### config.mk
export PLATFORM = asap7
export DESIGN_NAME = inst_fetch_buffer_flat
export DESIGN_NICKNAME = d
export VERILOG_FILES = /design/src/rtl/inst_fetch_buffer_if.sv /design/src/rtl/inst_fetch_buffer.sv /design/src/flat_wrapper.sv
export SDC_FILE = /design/constraint.sdc
export NUM_CORES = 1
export LEC_CHECK = 0
export BUFFER_PORTS_ARGS = -buffer_cell BUFx2_ASAP7_75t_R
export CORE_MARGIN = 1
export CORE_UTILIZATION = 58
export CORNER = WC
export DETAILED_ROUTE_END_ITERATION = 8
export PLACE_DENSITY = 0.79
export REMOVE_ABC_BUFFERS = 1
export SYNTH_ARGS = -nofsm -noshare
export SYNTH_HDL_FRONTEND = slang
export SYNTH_SLANG_ARGS = --single-unit
export TNS_END_PERCENT = 30
### constraint.sdc
# times in ps, capacitances in fF
create_clock -name clk -period 625 [get_ports clk]
set_input_delay 31.25 -clock clk [delete_from_list [all_inputs] [get_ports clk]]
set_output_delay 31.25 -clock clk [all_outputs]
set_load 0.5 [all_outputs]
### src/rtl/inst_fetch_buffer_if.sv
// rtl/inst_fetch_buffer_if.sv - instruction-memory read port and decode handshake bundle
interface inst_fetch_buffer_if #(
    parameter int INST_ADDR_WIDTH = 9,
    parameter int INST_WIDTH      = 32
);
    logic [INST_ADDR_WIDTH-1:0] imem_addr;
    logic                       imem_rd_en;
    logic [INST_WIDTH-1:0]      imem_rdata;
    logic                       inst_valid;
    logic                       inst_ready;
    logic [INST_WIDTH-1:0]      inst_data;
    logic [INST_ADDR_WIDTH-1:0] inst_pc;

    modport master (
        output imem_addr,
        output imem_rd_en,
        input  imem_rdata,
        output inst_valid,
        input  inst_ready,
        output inst_data,
        output inst_pc
    );

    modport slave (
        input  imem_addr,
        input  imem_rd_en,
        output imem_rdata,
        input  inst_valid,
        output inst_ready,
        input  inst_data,
        input  inst_pc
    );
endinterface

### src/rtl/inst_fetch_buffer.sv
// rtl/inst_fetch_buffer.sv - credit-gated fetch issue into a decode FIFO; FETCH_BUF_PC_TAG_EN adds per-entry PC tags
module inst_fetch_buffer #(
    parameter int INST_ADDR_WIDTH = 9,
    parameter int INST_WIDTH      = 32,
    parameter int DEPTH           = 4
) (
    input  logic                       clk,
    input  logic                       reset,
    input  logic                       run,
    input  logic                       flush,
    input  logic [INST_ADDR_WIDTH-1:0] pc_in,
    output logic                       pc_en,
    output logic [$clog2(DEPTH):0]     occupancy,
    inst_fetch_buffer_if.master        bus
);
    localparam int PTR_W = $clog2(DEPTH);
    localparam int OCC_W = PTR_W + 1;
    localparam logic [OCC_W:0]   DEPTH_CREDIT = (OCC_W+1)'(DEPTH);
    localparam logic [OCC_W-1:0] OCC_ONE      = OCC_W'(1);
    localparam logic [PTR_W-1:0] PTR_ONE      = PTR_W'(1);

    logic [PTR_W-1:0]      wr_ptr;
    logic [PTR_W-1:0]      rd_ptr;
    logic [OCC_W-1:0]      occ;
    logic                  inflight;
    logic [INST_WIDTH-1:0] data_mem [DEPTH];

    logic [OCC_W:0] credit;
    logic           issue;
    logic           push;
    logic           pop;

    // Issue only when every buffered and in-flight word still has a slot; a pop this cycle is not credited.
    // Issue is also held off while reset is asserted so the incrementor never advances during reset.
    always_comb begin
        credit = {1'b0, occ} + {{OCC_W{1'b0}}, inflight};
        issue  = reset && run && !flush && (credit < DEPTH_CREDIT);
        push   = inflight && !flush;
        pop    = (occ != '0) && bus.inst_ready;
    end

    assign bus.imem_rd_en = issue;
    assign pc_en          = issue;
    assign bus.imem_addr  = pc_in;
    assign bus.inst_valid = (occ != '0);
    assign bus.inst_data  = data_mem[rd_ptr];
    assign occupancy      = occ;

    // FIFO pointers, occupancy and in-flight flag; flush discards everything and outranks push/pop.
    always_ff @(posedge clk) begin
        if (!reset) begin
            wr_ptr   <= '0;
            rd_ptr   <= '0;
            occ      <= '0;
            inflight <= 1'b0;
            for (int i = 0; i < DEPTH; i++) begin
                data_mem[i] <= '0;
            end
        end else if (flush) begin
            wr_ptr   <= '0;
            rd_ptr   <= '0;
            occ      <= '0;
            inflight <= 1'b0;
        end else begin
            inflight <= issue;
            if (push) begin
                data_mem[wr_ptr] <= bus.imem_rdata;
                wr_ptr           <= wr_ptr + PTR_ONE;
            end
            if (pop) begin
                rd_ptr <= rd_ptr + PTR_ONE;
            end
            if (push && !pop) begin
                occ <= occ + OCC_ONE;
            end else if (pop && !push) begin
                occ <= occ - OCC_ONE;
            end
        end
    end

`ifdef FETCH_BUF_PC_TAG_EN
    logic [INST_ADDR_WIDTH-1:0] inflight_pc;
    logic [INST_ADDR_WIDTH-1:0] pc_mem [DEPTH];

    // Remember the address of the outstanding read and file it alongside its returned word.
    always_ff @(posedge clk) begin
        if (!reset) begin
            inflight_pc <= '0;
            for (int i = 0; i < DEPTH; i++) begin
                pc_mem[i] <= '0;
            end
        end else begin
            if (issue) begin
                inflight_pc <= pc_in;
            end
            if (push) begin
                pc_mem[wr_ptr] <= inflight_pc;
            end
        end
    end

    assign bus.inst_pc = pc_mem[rd_ptr];
`else
    assign bus.inst_pc = '0;
`endif
endmodule

### src/flat_wrapper.sv
// flat-port wrapper written by rule: the top's interface ports become plain ports
module inst_fetch_buffer_flat 
#(
    parameter int INST_ADDR_WIDTH = 9,
    parameter int INST_WIDTH      = 32,
    parameter int DEPTH           = 4
)
  (clk, reset, run, flush, pc_in, pc_en, occupancy, bus_imem_addr, bus_imem_rd_en, bus_imem_rdata, bus_inst_valid, bus_inst_ready, bus_inst_data, bus_inst_pc);
  inst_fetch_buffer_if #(.INST_ADDR_WIDTH(INST_ADDR_WIDTH), .INST_WIDTH(INST_WIDTH)) bus_i ();
  input  logic clk;
  input  logic reset;
  input  logic run;
  input  logic flush;
  input  logic [INST_ADDR_WIDTH-1:0] pc_in;
  output logic pc_en;
  output logic [$clog2(DEPTH):0] occupancy;
  output wire logic [$bits(bus_i.imem_addr)-1:0] bus_imem_addr;
  output wire logic [$bits(bus_i.imem_rd_en)-1:0] bus_imem_rd_en;
  input wire logic [$bits(bus_i.imem_rdata)-1:0] bus_imem_rdata;
  output wire logic [$bits(bus_i.inst_valid)-1:0] bus_inst_valid;
  input wire logic [$bits(bus_i.inst_ready)-1:0] bus_inst_ready;
  output wire logic [$bits(bus_i.inst_data)-1:0] bus_inst_data;
  output wire logic [$bits(bus_i.inst_pc)-1:0] bus_inst_pc;
  assign bus_imem_addr = bus_i.imem_addr;
  assign bus_imem_rd_en = bus_i.imem_rd_en;
  assign bus_i.imem_rdata = bus_imem_rdata;
  assign bus_inst_valid = bus_i.inst_valid;
  assign bus_i.inst_ready = bus_inst_ready;
  assign bus_inst_data = bus_i.inst_data;
  assign bus_inst_pc = bus_i.inst_pc;
  inst_fetch_buffer #(.INST_ADDR_WIDTH(INST_ADDR_WIDTH), .INST_WIDTH(INST_WIDTH), .DEPTH(DEPTH)) u_core (.clk(clk), .reset(reset), .run(run), .flush(flush), .pc_in(pc_in), .pc_en(pc_en), .occupancy(occupancy), .bus(bus_i));
endmodule
==> results of run 1 <==
## stage by stage
| stage | hold WS, ps | utilization (%) | area [um^2] | cells | TNS [ps] |
|---|---|---|---|---|---|
| 6_report | 2.44 | 67.2 | 110 | 1020 | 0 |
| 5_1_grt | 0.289 | 67.2 | 110 | 1020 | 0 |
| 4_1_cts | 0.0472 | 67.0 | 109 | 1016 | 0 |
| 3_5_place_dp | 62.5 | 58.2 | 94.9 | 859 | 0 |
| 3_3_place_gp | 62.5 | 58.2 | 94.9 | 859 | 0 |
| 2_1_floorplan | 35.1 | - | 85.9 | 682 | -9689 |
## repair_timing
action                    in CTS  in global routing
hold endpoints to repair     132                  7
hold buffers                 126                  4
setup buffers                  0                  0
## registers in the layout (all words and copies together), names as in the netlist, named ones only
register / count
u_core.data_mem: 128
u_core.inflight: 1
u_core.occupancy: 3
u_core.rd_ptr: 2
u_core.wr_ptr: 2
## routing by layer
layer | share of wire, % | vias to the layer above | track usage, %
M7 | 0 | - | 0
M6 | 0.15 | 0 | 0.285
M5 | 2.9 | 8 | 3.09
M4 | 12 | 69 | 2.93
M3 | 50 | 555 | 22.2
M2 | 35 | 3820 | 23.8
M1 | - | 2848 | -
## worst register-to-register path, stage delays in order (launching register included)
cell and delay, ps:
DFFHQNx1 111, AND3x4 63, INVx3 17, AND2x2 34
OR3x1 46, INVx1 21, FAx1 31, INVx1 23
AND4x2 59, OA21x2 36, OA21x2 30
## final cells by class
cell class / count / area (um^2) / share of cell area, %
clock inverters: 4 / 0.292 / 0.266
well taps: 94 / 2.74 / 2.50
tie cells: 9 / 0.394 / 0.359
flip-flops and latches: 138 / 40.3 / 36.8
multi-input cells: 394 / 39.1 / 35.7
clock buffers: 27 / 4.90 / 4.47
repair buffers: 213 / 15.7 / 14.3
inverters: 141 / 6.24 / 5.69
## placed cells by master (no fill, tap or decap), drive strengths merged
master / count
OA21: 3
XOR2: 2
NAND2: 33
AND2: 4
OR5: 2
AND4: 5
OA211: 34
INV: 145
AND3: 72
AO32: 64
XNOR2: 2
BUF: 240
OAI21: 1
OR4: 1
NOR3: 1
OR3: 5
TIELO: 9
DFFHQN: 138
AO21: 129
NOR2: 35
FA: 1
## worst min-delay path by stage
stage / from / endpoint / slack [ps] / depth (start not counted)
6_report: bus_imem_rdata[19] / u_core.data_mem[1][19] / 2 / 4
5_1_grt: bus_imem_rdata[30] / u_core.data_mem[3][30] / 0.3 / 4
4_1_cts: bus_imem_rdata[19] / u_core.data_mem[1][19] / 0.05 / 4
3_5_place_dp: pc_in[0] / bus_imem_addr[0] / 63 / 0
3_3_place_gp: pc_in[0] / bus_imem_addr[0] / 63 / 0
2_1_floorplan: reset / u_core.wr_ptr[0] / 35 / 1
## synthesized netlist by cell type, drive strengths merged, types with 4 or more instances
cell	number
AO21	129
BUF	144
AND3	72
OA211	34
AO32	64
DFFHQN	138
AND4	5
NOR2	35
NAND2	33
AND2	4
INV	141
OR3	5
## cell families after synthesis
| logic type | after synthesis |
|---|---|
| simple gates | 158 |
| compound gates | 231 |
| xor+xnor | 4 |
| fa+ha+maj | 1 |
| other cells | 1 |
| flops | 138 |
| buf+inv | 285 |
## power by group through the flow
stage / registers, mW / clock network, mW / logic [mW]
CTS: 0.210 / 0.204 / 0.0305
global placement: 0.217 / 0 / 0.0220
detailed placement: 0.217 / 0 / 0.0223
finish: 0.210 / 0.203 / 0.0311
global route: 0.210 / 0.211 / 0.0327
floorplan: 0.218 / 0 / 0.0113
==> results.sh, run 1 <==
export IMPL_run_status="complete, no violations"
export IMPL_firstDrtPassIters=4
export IMPL_final_max_slew_viol_count=0
export IMPL_worstSetupStartpointType="register"
export IMPL_die_area_um2=223
export IMPL_synth_area_leaders="DFFHQNx1, BUFx2, AO32x1"
export IMPL_yosys_area_share_simple_pct=14.7
export IMPL_diodes=0
export IMPL_path_clk_slew_ps=22
export IMPL_dr_wl_m4_um=241
export IMPL_reg2reg_depth=10
export IMPL_syn_to_final_growth_pct=13.2
export IMPL_rsz0062_at_grt="no"
export IMPL_clockBufferDepth=2
export IMPL_syn_instance_count=818
export IMPL_rr_startpoint="u_core.occupancy[0]"
export IMPL_crit_arrival_ps=544
export IMPL_num_io_pins=102
export IMPL_cp_num_buf_inv=2
export IMPL_fin_crit_ps=575
export IMPL_die_x_um=14.9
export IMPL_clock_sinks=138
export IMPL_wl_m2_um=679
export IMPL_cp_endpoint="bus_inst_data[24]"
export IMPL_synth_xor_area_share_pct=0.663
export IMPL_vdd_drop_max_mv=1.40
export IMPL_nets=961
export IMPL_start_util_pct=59.4
export IMPL_drv_cap=0
export IMPL_drt_wl_total_mm=1.97
export IMPL_p_int_uw=350
export IMPL_hold_class="input pin to register"
export IMPL_dieHeight_um=14.9
export IMPL_hold_viol=0
export IMPL_clock_root_buffer="BUFx4"
export IMPL_critical_path_cell_chain="BUFx5, OA211x2, AO21x1, BUFx2"
export IMPL_swShare_pct=20.8
export IMPL_crit_required_ps=594
export IMPL_dp_slack_ps=136
export IMPL_drc_errors=0
export IMPL_route_vias_total=7300
export IMPL_core_area_um2=163
export IMPL_finalCritPeriodShare_pct=92.0
export IMPL_fill_cells=815
export IMPL_critical_path_max_fanout=92
export IMPL_grt_max_degree=93
export IMPL_viasPerCell=7.16
export IMPL_gr_usage_all_layers_pct=10.8
export IMPL_clock_latency_ps=122
export IMPL_setup_worst_path_class="register to output pin"
export IMPL_setup_viol=0
export IMPL_cts_inserted_buffers=17
export IMPL_max_freq_ghz=1.74
export IMPL_dp_hpwl_mm=1.11
export IMPL_cts_resized=0
export IMPL_cp_depth=4
export IMPL_tritoncts="done"
export IMPL_pwr_share_seq_pct=47.3
export IMPL_ys_seq_area_share_pct=41.6
export IMPL_synth_comb_area_leader="compound AO/OA/AOI/OAI gates"
export IMPL_r2r_slack_ps=132
export IMPL_syn_area_um2=96.8
export IMPL_yosys_most_used_dff="DFFHQNx1"
export IMPL_drtAntennaViolNets=0
export IMPL_crit_family="buffers and inverters"
export IMPL_synth_distinct_cells=28
export IMPL_power_frac_clock_pct=45.7
export IMPL_port_buffers=74
export IMPL_h_tree_depth=4
export IMPL_overflow=0
export IMPL_rows=47
export IMPL_synth_area_leader_cell="DFFHQNx1"
export IMPL_pwr_density_cell_nw_per_um2=4050
export IMPL_crit_path_end_kind="output pin"
export IMPL_synth_adder_area_share_pct=0.211
export IMPL_r2r_end="u_core.occupancy[2]"
export IMPL_final_layout_size_suffix_gt1_share_pct=38.9
export IMPL_worst_slew_pin_slew_ps=294
export IMPL_grt_pass1_wl_mm=3.18
export IMPL_drtIter0Drc=343
export IMPL_layout_setup_ws_ps=50.0
export IMPL_synth_area_per_cell_um2=0.118
export IMPL_finalClockSkew_ps=7.63
export IMPL_drt_wirelength_per_cell_um=1.93
export IMPL_grt_pass1_vias=7002
export IMPL_slowest_stage="DFFHQNx3"
export IMPL_synth_top_cell_area_share_pct=41.6
export IMPL_m3_length_um=986
export IMPL_slew_headroom_pct=8.27
export IMPL_yosysWarningCount=1
export IMPL_gp_congestion=0.536
export IMPL_synth_compound_area_share_pct=24.8
export IMPL_p_total_uw=444
export IMPL_yosys_register_bits=138
export IMPL_switchingPower_uw=92.4
export IMPL_comb_power_share_pct=7.0
export IMPL_slowest_delay_ps=108
export IMPL_async_flop_share_pct=0
export IMPL_leakagePower_nw=1550
(Power assumes the default switching activity.)
==> inputs of run 2 (changes only) <==
==> constraint.sdc (replaced) <==
# times in ps, capacitances in fF
create_clock -name clk -period 625 [get_ports clk]
set_input_delay 31.25 -clock clk [delete_from_list [all_inputs] [get_ports clk]]
set_output_delay 31.25 -clock clk [all_outputs]
set_load 2 [all_outputs]
==> run 2 against run 1 <==
Against the previous run:
- clock skew about the same
- routed wire length is 0.46% higher
- sequential share of layout area is 0.51 points lower
- sequential power about the same
- setup slack improved by 4.5 ps
- fmax grew 0.79%
- first-iteration DRC count is 18% lower
- register-to-register slack lost 2 ps
- power up 8.8%
- combinational power rose by 5%
- critical path depth unchanged
==> results.sh, run 2 (synthesis results as in run 1) <==
export IMPL_run_status="complete, no violations"
export IMPL_crit_required_ps=594
export IMPL_finalCritPeriodShare_pct=91.3
export IMPL_viasPerCell=7.14
export IMPL_pwr_density_cell_nw_per_um2=4350
export IMPL_final_core_util_pct=68.1
export IMPL_postCtsSetupRepairBufs=0
export IMPL_multi_input_area_um2=39.1
export IMPL_die_area_um2=223
export IMPL_crit_family="flip-flops"
export IMPL_cp_num_buf_inv=2
export IMPL_rows=47
export IMPL_crit_path_end_kind="output pin"
export IMPL_finalClockSkew_ps=7.67
export IMPL_dp_hpwl_mm=1.13
export IMPL_grt_pass1_vias=6987
export IMPL_path_clk_slew_ps=23
export IMPL_gp_congestion=0.542
export IMPL_cts_inserted_buffers=17
export IMPL_dieHeight_um=14.9
export IMPL_top_register="u_core.data_mem"
export IMPL_grt_pass1_wl_mm=3.17
export IMPL_die_x_um=14.9
export IMPL_start_util_pct=59.4
export IMPL_h_tree_depth=4
export IMPL_layout_common_cells="BUFx2, INVx1, DFFHQNx1"
export IMPL_diodes=0
export IMPL_fin_crit_ps=570
export IMPL_slew_headroom_pct=30.2
export IMPL_drv_cap=0
export IMPL_crit_arrival_ps=539
export IMPL_final_layout_size_suffix_gt1_share_pct=39.2
export IMPL_instances_no_fill=1025
export IMPL_regArea_um2=40.3
export IMPL_setup_worst_path_class="register to output pin"
export IMPL_clockBufferDepth=2
export IMPL_fin_tns_setup_ps=0
export IMPL_grt_max_degree=125
export IMPL_num_io_pins=102
export IMPL_tritoncts="done"
export IMPL_critical_path_max_fanout=36
export IMPL_syn_to_final_growth_pct=14.8
export IMPL_vdd_drop_max_mv=1.70
export IMPL_setup_viol=0
export IMPL_worstSetupStartpointType="register"
export IMPL_clock_root_buffer="BUFx4"
export IMPL_clock_latency_ps=122
export IMPL_drc_errors=0
export IMPL_slowest_delay_ps=165
export IMPL_largest_reg_flops=128
export IMPL_fill_cells=815
export IMPL_drt_wirelength_per_cell_um=1.93
export IMPL_port_buffers=74
export IMPL_slowest_stage="DFFHQNx3"
export IMPL_gr_usage_all_layers_pct=10.8
export IMPL_cts_resized=0
export IMPL_overflow=0
export IMPL_drtIter0Drc=281
export IMPL_clock_sinks=138
export IMPL_drt_wl_total_mm=1.98
export IMPL_nets=965
export IMPL_critical_path_cell_chain="BUFx5, OA211x2, AO21x1, BUFx2"
export IMPL_rsz0062_at_grt="no"
export IMPL_final_max_slew_viol_count=0
export IMPL_route_vias_total=7315
export IMPL_place_inst=860
export IMPL_final_common_cell="BUFx2"
export IMPL_worst_slew_pin_slew_ps=223
export IMPL_firstDrtPassIters=4
export IMPL_drtAntennaViolNets=0
export IMPL_max_freq_ghz=1.75
export IMPL_leakagePower_nw=1590
export IMPL_hold_class="input pin to register"
export IMPL_hold_viol=0
export IMPL_core_area_um2=163
run 2: cell count changes in the layout (fill, tap and decap cells not counted), sizes merged:
cell	before	now
BUF	240	245
run 2: tightest hold or removal path, stage by stage:
cell	delay [ps]
BUFx2	25
BUFx2	28
BUFx2	31
AO32x1	30
run 2: area by class of cell:
cell class	count	share of cell area (%)
sequential	138	36.3
multi-input combinational	394	35.2
timing repair buffer	217	14.5
inverter	141	5.62
clock buffer	28	5.39
tap	94	2.47
tie	9	0.354
clock inverter	4	0.289
run 2: where the power goes:
group	internal [mW]	switching, mW
clock	0.159	0.0812
sequential	0.209	0.00137
combinational	0.0158	0.0156
total	0.384	0.0981
run 2: layer usage:
layer	GRT usage [%]	vias up	wire, um
M5	3.07	8	60
M1	-	2857	-
M3	22.7	533	1000
M4	3.07	71	230
M2	23.3	3846	681
M6	0.285	0	3
M7	0	-	0
run 2: metrics by stage:
stage	power, mW	hold slack [ps]	setup WS [ps]	cell area, um^2
floorplan	0.231	35.1	-313	85.9
global placement	0.240	62.6	148	95.1
detailed placement	0.241	62.6	132	95.1
CTS	0.484	0.188	57.4	111
global route	0.493	-0.121	34.3	111
finish	0.483	4.24	54.5	111
run 2: worst paths after layout:
check | start | cells after the start | slack, ps | to
min | bus_imem_rdata[22] | 4 | 4 | u_core.data_mem[1][22]
max | register | 4 | 55 | bus_inst_data[2]
min reg2reg | u_core.data_mem[3][24] | 2 | 100 | u_core.data_mem[3][24]
max reg2reg | u_core.occupancy[0] | 10 | 130 | u_core.occupancy[2]
run 2: timing repair:
action	CTS	global route
hold buffers	130	3
endpoints found under the hold margin	132	4
setup endpoints to repair	0	0
==> inputs of run 3 (changes only) <==
- CORE_UTILIZATION: 58 -> 63
- PLACE_DENSITY: 0.79 -> 0.84
- clock period: 625 -> 660 ps (I/O delays scaled with it)
==> run 3 against run 2 <==
Against the previous run:
- final area down 1.7%
- sequential power down 5%
- register-to-register slack better by 6 ps
- clock power down 15%
- clock-buffer cell count up 2
- routed wire length up 2.0%
- die area down 6.9%
==> results.sh, run 3 (synthesis results as in run 1) <==
export IMPL_run_status="complete, no violations"
export IMPL_critical_path_cell_chain="BUFx6f, NAND2x1, OA211x2, AO21x1, BUFx2"
export IMPL_r2r_slack_ps=136
export IMPL_postCtsSetupRepairBufs=0
export IMPL_drt_wl_total_mm=2.02
export IMPL_h_tree_depth=4
export IMPL_grt_pass1_vias=6801
export IMPL_die_x_um=14.4
export IMPL_final_common_cell="BUFx2"
export IMPL_die_area_um2=207
export IMPL_largest_reg_flops=128
export IMPL_slew_headroom_pct=23.7
export IMPL_num_io_pins=102
export IMPL_dieHeight_um=14.4
export IMPL_dp_hpwl_mm=1.16
export IMPL_diodes=0
export IMPL_grt_pass1_wl_mm=3.18
export IMPL_hold_viol=0
export IMPL_nets=951
export IMPL_crit_arrival_ps=553
export IMPL_final_layout_size_suffix_gt1_share_pct=38.3
export IMPL_route_vias_total=7420
export IMPL_rsz0062_at_grt="no"
export IMPL_setup_worst_path_class="register to output pin"
export IMPL_overflow=0
export IMPL_vdd_drop_max_mv=1.69
export IMPL_port_buffers=74
export IMPL_drtAntennaViolNets=0
export IMPL_setup_viol=0
export IMPL_cts_inserted_buffers=17
export IMPL_drtIter0Drc=282
export IMPL_finalCritPeriodShare_pct=88.8
export IMPL_hold_class="input pin to register"
export IMPL_pwr_density_cell_nw_per_um2=3980
export IMPL_drt_wirelength_per_cell_um=2.00
export IMPL_top_register="u_core.data_mem"
export IMPL_finalClockSkew_ps=7.32
export IMPL_start_util_pct=64.4
export IMPL_syn_to_final_growth_pct=12.9
export IMPL_slowest_stage="DFFHQNx3"
export IMPL_max_freq_ghz=1.71
export IMPL_tritoncts="done"
export IMPL_crit_path_end_kind="output pin"
export IMPL_hold_worst_slack_ps=4.12
export IMPL_final_max_slew_viol_count=0
export IMPL_clock_root_buffer="BUFx4"
export IMPL_cts_resized=0
export IMPL_viasPerCell=7.37
export IMPL_leakagePower_nw=1540
export IMPL_clockBufferDepth=2
export IMPL_crit_family="flip-flops"
export IMPL_core_area_um2=150
export IMPL_worst_slew_pin_slew_ps=244
export IMPL_path_clk_slew_ps=22
export IMPL_layout_common_cells="BUFx2, INVx1, DFFHQNx1"
export IMPL_gp_congestion=0.557
export IMPL_gr_usage_all_layers_pct=11.7
export IMPL_worstSetupStartpointType="register"
export IMPL_clock_latency_ps=123
export IMPL_slowest_delay_ps=171
export IMPL_final_core_util_pct=72.7
export IMPL_clock_sinks=138
export IMPL_drc_errors=0
export IMPL_crit_required_ps=627
export IMPL_rows=45
export IMPL_critical_path_max_fanout=38
export IMPL_fin_crit_ps=586
export IMPL_cp_num_buf_inv=2
export IMPL_drv_cap=0
export IMPL_grt_max_degree=63
export IMPL_hold_buffers=103
export IMPL_firstDrtPassIters=4
[run 3: cell types whose count changed in the layout (fill, tap and decap cells not counted), sizes merged]
cell,change
INV,-2
BUF,-12
[run 3: tightest hold or removal path, stage by stage]
cell and delay [ps]:
BUFx2 23, BUFx2 26, BUFx2 32, AO32x1 32
[run 3: path summary, 6_finish.rpt]
| check | cells after the start | startpoint | to |
|---|---|---|---|
| worst min register to register | 2 | u_core.data_mem[3][23] | u_core.data_mem[3][23] |
| worst max-delay path | 5 | register | bus_inst_data[13] |
| worst max register to register | 5 | u_core.inflight | u_core.data_mem[1][14] |
| worst min-delay path | 4 | bus_imem_rdata[4] | u_core.data_mem[3][4] |
[run 3: report_power, final]
part,internal (mW),switching [mW]
Sequential,0.198,0.00144
Combinational,0.0147,0.0148
Clock,0.132,0.0730
Total,0.344,0.0893
[run 3: final cells by class]
cell class              instances  area, um^2
inverters                     141        6.24
clock inverters                 2       0.146
flip-flops and latches        138        40.3
fillers                       693        41.0
multi-input cells             394        39.1
tie cells                       9       0.394
clock buffers                  30        5.47
well taps                      90        2.62
repair buffers                203        15.0
[run 3: metrics by stage]
stage                     worst slack [ps]  area (um^2)  setup TNS (ps)  std cells  total power, mW
after CTS                             78.4          108               0        992            0.434
after global placement                 183         95.0               0        857            0.228
after floorplan                       -280         85.9           -8954        682            0.219
after global routing                  57.9          109               0       1007            0.444
final                                 73.8          109               0       1007            0.435
after detailed placement               169         95.0               0        857            0.228
[run 3: layer usage]
metal,GRT usage (%),vias up,wire length [um]
M3,23.1,592,985
M1,-,2829,-
M4,3.45,72,275
M5,3.43,8,59
M2,26.7,3919,693
M7,0,-,0
M6,0.308,0,3
